`src/rtl/exe_feed_reg_pkg.sv`:
```
// ============================================================================
// Module  : exe_feed_reg_pkg
// Brief   : Shared ALU command codes, status bit indices and EXE control type.
// Revision: 1.0 - initial release
// ============================================================================
`default_nettype none

package exe_feed_reg_pkg;

    localparam logic [3:0] CMD_NOP = 4'b0000;
    localparam logic [3:0] CMD_MOV = 4'b0001;
    localparam logic [3:0] CMD_ADD = 4'b0010;
    localparam logic [3:0] CMD_ADC = 4'b0011;
    localparam logic [3:0] CMD_SUB = 4'b0100;
    localparam logic [3:0] CMD_SBC = 4'b0101;
    localparam logic [3:0] CMD_AND = 4'b0110;
    localparam logic [3:0] CMD_ORR = 4'b0111;
    localparam logic [3:0] CMD_EOR = 4'b1000;
    localparam logic [3:0] CMD_MVN = 4'b1001;

    // Status register layout {Z,C,N,V}
    localparam int SR_Z = 3;
    localparam int SR_C = 2;
    localparam int SR_N = 1;
    localparam int SR_V = 0;

    typedef struct packed {
        logic wb_en;
        logic mem_r;
        logic mem_w;
        logic s;
    } exe_ctrl_t;

endpackage

`default_nettype wire

```
`src/rtl/fwd_mux.sv`:
```
// ============================================================================
// Module  : fwd_mux
// Brief   : Operand forwarding select, MEM producer over WB over register copy.
// Revision: 1.0 - initial release
// ============================================================================
`default_nettype none

module fwd_mux
    import exe_feed_reg_pkg::*;
(
    input  logic        fwd_en,
    input  logic [3:0]  src,
    input  logic [31:0] reg_val,
    input  logic        mem_wb_en,
    input  logic [3:0]  mem_dest,
    input  logic [31:0] mem_result,
    input  logic        wb_wb_en,
    input  logic [3:0]  wb_dest,
    input  logic [31:0] wb_value,
    output logic [31:0] val
);

    always_comb begin
        val = reg_val;
        if (fwd_en) begin
            // MEM holds the younger result, so it beats WB on a double match
            if (mem_wb_en && (mem_dest == src)) begin
                val = mem_result;
            end else if (wb_wb_en && (wb_dest == src)) begin
                val = wb_value;
            end
        end
    end

endmodule

`default_nettype wire

```
`src/rtl/exe_feed_reg.sv`:
```
// ============================================================================
// Module  : exe_feed_reg
// Brief   : ID/EXE pipeline register with operand forwarding and status flags.
// Revision: 1.0 - initial release
// ============================================================================
`default_nettype none

module exe_feed_reg
    import exe_feed_reg_pkg::*;
(
    input  logic        clk,
    input  logic        rst_n,
    input  logic        freeze,
    input  logic        flush,
    input  logic        id_valid,
    input  logic [3:0]  id_exe_cmd,
    input  logic        id_s,
    input  logic        id_imm,
    input  logic [31:0] id_val1,
    input  logic [31:0] id_val2,
    input  logic [3:0]  id_src1,
    input  logic [3:0]  id_src2,
    input  logic [3:0]  id_dest,
    input  logic        id_wb_en,
    input  logic        id_mem_r,
    input  logic        id_mem_w,
    input  logic        mem_wb_en,
    input  logic [3:0]  mem_dest,
    input  logic [31:0] mem_result,
    input  logic        wb_wb_en,
    input  logic [3:0]  wb_dest,
    input  logic [31:0] wb_value,
    input  logic [3:0]  alu_sr,
    output logic        exe_valid,
    output logic [3:0]  exe_cmd,
    output logic [31:0] val1,
    output logic [31:0] val2,
    output logic        cin,
    output logic [3:0]  exe_dest,
    output logic        exe_wb_en,
    output logic        exe_mem_r,
    output logic        exe_mem_w,
    output logic [3:0]  status
);

    logic        r_valid;
    logic [3:0]  r_cmd;
    exe_ctrl_t   r_ctrl;
    logic        r_imm;
    logic [31:0] r_val1;
    logic [31:0] r_val2;
    logic [3:0]  r_src1;
    logic [3:0]  r_src2;
    logic [3:0]  r_dest;
    logic [3:0]  r_status;
    logic        w_status_load;

    // A squash or stall in this cycle must not let the EXE instruction commit flags
    assign w_status_load = r_valid & r_ctrl.s & ~freeze & ~flush;

    always_ff @(posedge clk or negedge rst_n) begin
        if (!rst_n) begin
            r_valid  <= 1'b0;
            r_cmd    <= 4'd0;
            r_ctrl   <= '0;
            r_imm    <= 1'b0;
            r_val1   <= 32'd0;
            r_val2   <= 32'd0;
            r_src1   <= 4'd0;
            r_src2   <= 4'd0;
            r_dest   <= 4'd0;
            r_status <= 4'd0;
        end else begin
            if (flush) begin
                r_valid <= 1'b0;
                r_ctrl  <= '0;
            end else if (!freeze) begin
                r_valid <= id_valid;
                r_cmd   <= id_exe_cmd;
                r_imm   <= id_imm;
                r_val1  <= id_val1;
                r_val2  <= id_val2;
                r_src1  <= id_src1;
                r_src2  <= id_src2;
                r_dest  <= id_dest;
                r_ctrl  <= id_valid ? '{wb_en: id_wb_en, mem_r: id_mem_r,
                                        mem_w: id_mem_w, s: id_s} : '0;
            end
            if (w_status_load) begin
                r_status <= alu_sr;
            end
        end
    end

    fwd_mux u_fwd_val1 (
        .fwd_en     (1'b1),
        .src        (r_src1),
        .reg_val    (r_val1),
        .mem_wb_en  (mem_wb_en),
        .mem_dest   (mem_dest),
        .mem_result (mem_result),
        .wb_wb_en   (wb_wb_en),
        .wb_dest    (wb_dest),
        .wb_value   (wb_value),
        .val        (val1)
    );

    // Immediates never come from the register file, so they are never forwarded
    fwd_mux u_fwd_val2 (
        .fwd_en     (~r_imm),
        .src        (r_src2),
        .reg_val    (r_val2),
        .mem_wb_en  (mem_wb_en),
        .mem_dest   (mem_dest),
        .mem_result (mem_result),
        .wb_wb_en   (wb_wb_en),
        .wb_dest    (wb_dest),
        .wb_value   (wb_value),
        .val        (val2)
    );

    assign exe_valid = r_valid;
    assign exe_cmd   = r_cmd;
    assign exe_dest  = r_dest;
    assign exe_wb_en = r_ctrl.wb_en;
    assign exe_mem_r = r_ctrl.mem_r;
    assign exe_mem_w = r_ctrl.mem_w;
    assign status    = r_status;
    assign cin       = r_status[SR_C];

endmodule

`default_nettype wire

```
`config.mk`:
```
export PLATFORM = ihp-sg13g2
export DESIGN_NAME = exe_feed_reg
export DESIGN_NICKNAME = d
export VERILOG_FILES = /design/src/rtl/exe_feed_reg_pkg.sv /design/src/rtl/fwd_mux.sv /design/src/rtl/exe_feed_reg.sv
export SDC_FILE = /design/constraint.sdc
export NUM_CORES = 1
export LEC_CHECK = 0
export ABC_AREA = 0
export BUFFER_PORTS_ARGS = -buffer_cell sg13g2_buf_4
export CORE_ASPECT_RATIO = 1.1
export CORE_MARGIN = 20
export CORE_UTILIZATION = 40
export DETAILED_ROUTE_END_ITERATION = 8
export GPL_ROUTABILITY_DRIVEN = 0
export PLACE_DENSITY = 0.73
export SLEW_MARGIN = 30
export SYNTH_ARGS = -nofsm -noshare
export SYNTH_HDL_FRONTEND = slang
export SYNTH_SLANG_ARGS = --single-unit
```
`constraint.sdc`:
```
create_clock -name clk -period 2.2 [get_ports clk]
set_input_delay 0.66 -clock clk [delete_from_list [all_inputs] [get_ports clk]]
set_output_delay 0.66 -clock clk [all_outputs]
set_load 0.005 [all_outputs]
```
==> impl_metrics.csv <==
group,metric,value,unit
detailed_routing,vias,5077,
outcome,violations,"fanout limit, setup timing",
synthesis,synth.area.top_cells,"dfrbpq_1 49%, mux2_1 10%, inv_1 5.9%",
power_and_ir_drop,power_frac_seq,48.0,%
sta,min_period,2.43,ns
sta,setup_tns,-9.80,ns
job,max_cap_violations,0,
power_and_ir_drop,powerDensity,352,nW/µm²
clock_tree,cts.sinks,90,
sta,finalHoldViolations,0,
clock_tree,clk_pin_slew,0.03,ns
grt,grt_pass1_wl,40.1,mm
detailed_routing,drc,0,
setup_path,end_kind,"primary output",
detailed_routing,ant_nets,0,
synthesis,yosysMostFrequentCell,"inv_1",
grt,grt_max_degree,17,
floorplanning,fp-row-count,41,
power_and_ir_drop,pwr-share-clk,30.6,%
power_and_ir_drop,leakagePower,620,nW
clock_tree,hold_buffers,0,
detailed_routing,top_layer,"Metal5",
floorplanning,ioPinCount,249,
sta,slew_headroom,87.8,%
detailed_routing,first_pass_iters,4,
clock_tree,clock_latency,0.30,ns
synthesis,avgSynthCellArea,16.3,µm²
setup_path,critical_path_arrival,1.77,ns
power_and_ir_drop,pwr-share-comb,21.4,%
synthesis,ys_ff_latch,90,
detailed_routing,drt_first_iter_violations,226,
layout,ff_latch_area,4410,µm²
grt,antenna_found_initial,0,
synthesis,synthCells,554,
floorplanning,die-area,36300,µm²
layout,fin_util,67.3,%
synthesis,syn_nets,722,
layout,nNetsFinal,1054,
power_and_ir_drop,power,5.24,mW
power_and_ir_drop,switchingPower,0.999,mW
floorplanning,start_util,40.8,%
place,dp_hpwl,22.3,mm
clock_tree,clock_path_buffers,2,
synthesis,syn_area,9050,µm²
layout,fillers,1015,
grt,grt_usage,9.97,%
power_and_ir_drop,internal_power,4.25,mW
clock_tree,cts_tree,"done",
setup_path,worst_ep_required_time,1.54,ns
worst_hold_path,holdPathStages,2,
sta,rsz0062_at_grt,"true",
place,pre_cts_slack,-0.328,ns
place,portBuffers,248,
detailed_routing,wl_per_cell,30.4,µm
floorplanning,die_h,198,µm
setup_path,reg2regPathDepth,2,
setup_path,crit_fanout,7,
outcome,outcome,"finished with violations",
detailed_routing,wl_metal2,14.0,mm
layout,drive_gt1_share,39.9,%
layout,fin_area,14900,µm²
place,dp_cells,857,
synthesis,synthFlopType,"dfrbpq_1",
sta,finalCritPeriodShare,110,%
layout,fin_cells,890,
grt,grt_pass1_vias,5468,
sta,tightest_slew,0.306,ns
clock_tree,htree_levels,4,
floorplanning,die_w,183,µm
sta,setup_slack,-0.229,ns
floorplanning,design.core.area,22200,µm²
power_and_ir_drop,swShare,19.0,%
power_and_ir_drop,ir_drop,10.2,mV
clock_tree,cts_buffers,17,
synthesis,synth_top_area_cell,"dfrbpq_1",
sta,final-max-slew-violation-count,0,
synthesis,synth.top_cell.area_share,48.7,%
synthesis,ys_seq_area_share,48.7,%
sta,fmax,412,MHz
sta,drv_fanout,1,
setup_path,crit_type,"input port to primary output",
layout,insertedDiodeCount,0,
synthesis,yosys-top-cells-count,"98 x inv_1, 90 x dfrbpq_1, 52 x mux2_1",
layout,syn_to_final_growth,64.7,%
place,place_area,13200,µm²
synthesis,yosysUniqueCellTypes,26,
detailed_routing,vias_per_cell,5.70,
synthesis,yosys_warnings,1,
detailed_routing,finalWirelength,27.1,mm
detailed_routing,wl_metal4,916,µm
grt,grt-ovfl-total,0,
layout,multi_input_area,3820,µm²
sta,clock_skew,0.00719,ns
setup_path,cp-start-kind,"input port",
detailed_routing,dr_wl_metal3,12.2,mm
floorplanning,num_tap_cells,0,
worst_hold_path,worst_hold_path_type,"flop to flop",
clock_tree,clock-root-buffer,"buf_8",
sta,setup_viol,64,
sta,hold_ws,0.298,ns
## what timing repair did
item / in CTS / in global routing
setup buffers: 9 / 1
cloned: 0 / 0
resized for setup: 80 / 14
setup endpoints to repair: 64 / 64
pin swaps: 95 / 37
## state kept, by name (all words and copies together) (netlist names)
register	count
r_ctrl	1
exe_mem_w	1
r_imm	1
status	4
r_val2	32
exe_valid	1
exe_dest	4
r_val1	32
exe_mem_r	1
exe_cmd	4
r_src1	4
exe_wb_en	1
r_src2	4
## critical path, stage by stage
cell and delay (ns):
buf_16 0.06, xor2_1 0.11, nor3_2 0.13, nand4_1 0.15, and2_2 0.15, buf_8 0.10
buf_16 0.08, a221oi_1 0.18, buf_4 0.15
## area by class of cell
class	count	share of cell area (%)
inverter	98	3.58
clock buffer	17	5.03
clock inverter	6	0.219
multi-input combinational	324	25.6
sequential	90	29.6
timing repair buffer	355	36.0
## routing by layer
metal	vias to the layer above	track usage (%)
Metal1	2599	-
Metal2	2334	24.3
Metal3	141	16.0
Metal4	3	0.498
Metal5	-	0
## power by group through the flow
stage               Clock, mW  Combinational (mW)  Sequential [mW]
floorplan                   0               0.394             2.51
global placement            0                1.00             2.53
detailed placement          0                1.03             2.53
CTS                      1.63                1.11             2.52
global route             1.69                1.21             2.53
finish                   1.60                1.12             2.52
## cell usage in the layout (no fill, tap or decap)
master    instances
buf_4           248
inv_1           104
dfrbpq_1         90
buf_1            55
mux2_1           52
nand2_1          37
nand2b_1         36
o21ai_1          34
nor2_1           33
a22oi_1          33
buf_16           33
a221oi_1         32
a21oi_2          30
buf_8            20
buf_2            16
xor2_1           10
a21oi_1           6
xnor2_1           3
nand4_1           3
nand3b_1          3
nor3_2            2
nor2_2            2
nor4_2            2
nor2b_1           2
and2_2            1
nand3_1           1
nor2b_2           1
and3_1            1
## kinds of logic (layout without fill, tap and decap cells)
group                  after synthesis  count (layout)  synth area share (%)
multiplexers                        52              52                  10.4
AND/OR/NAND/NOR                    124             124                  11.3
AO/OA/AOI/OAI                      135             135                  16.1
flip-flops                          90              90                  48.7
XOR/XNOR                            13              13                  2.09
buffers and inverters              140             476                  11.3
## final timing paths
check	end	slack, ns	from
hold / removal	exe_mem_r	0.30	exe_mem_r
setup / recovery	val2[19]	-0.23	wb_dest[1]
min in group asynchronous	r_val1[25]	0.58	rst_n
hold reg to reg	exe_mem_r	0.30	exe_mem_r
max in group asynchronous	r_val1[31]	1.13	rst_n
setup reg to reg	status[2]	1.50	exe_valid
(Power assumes the default switching activity.)
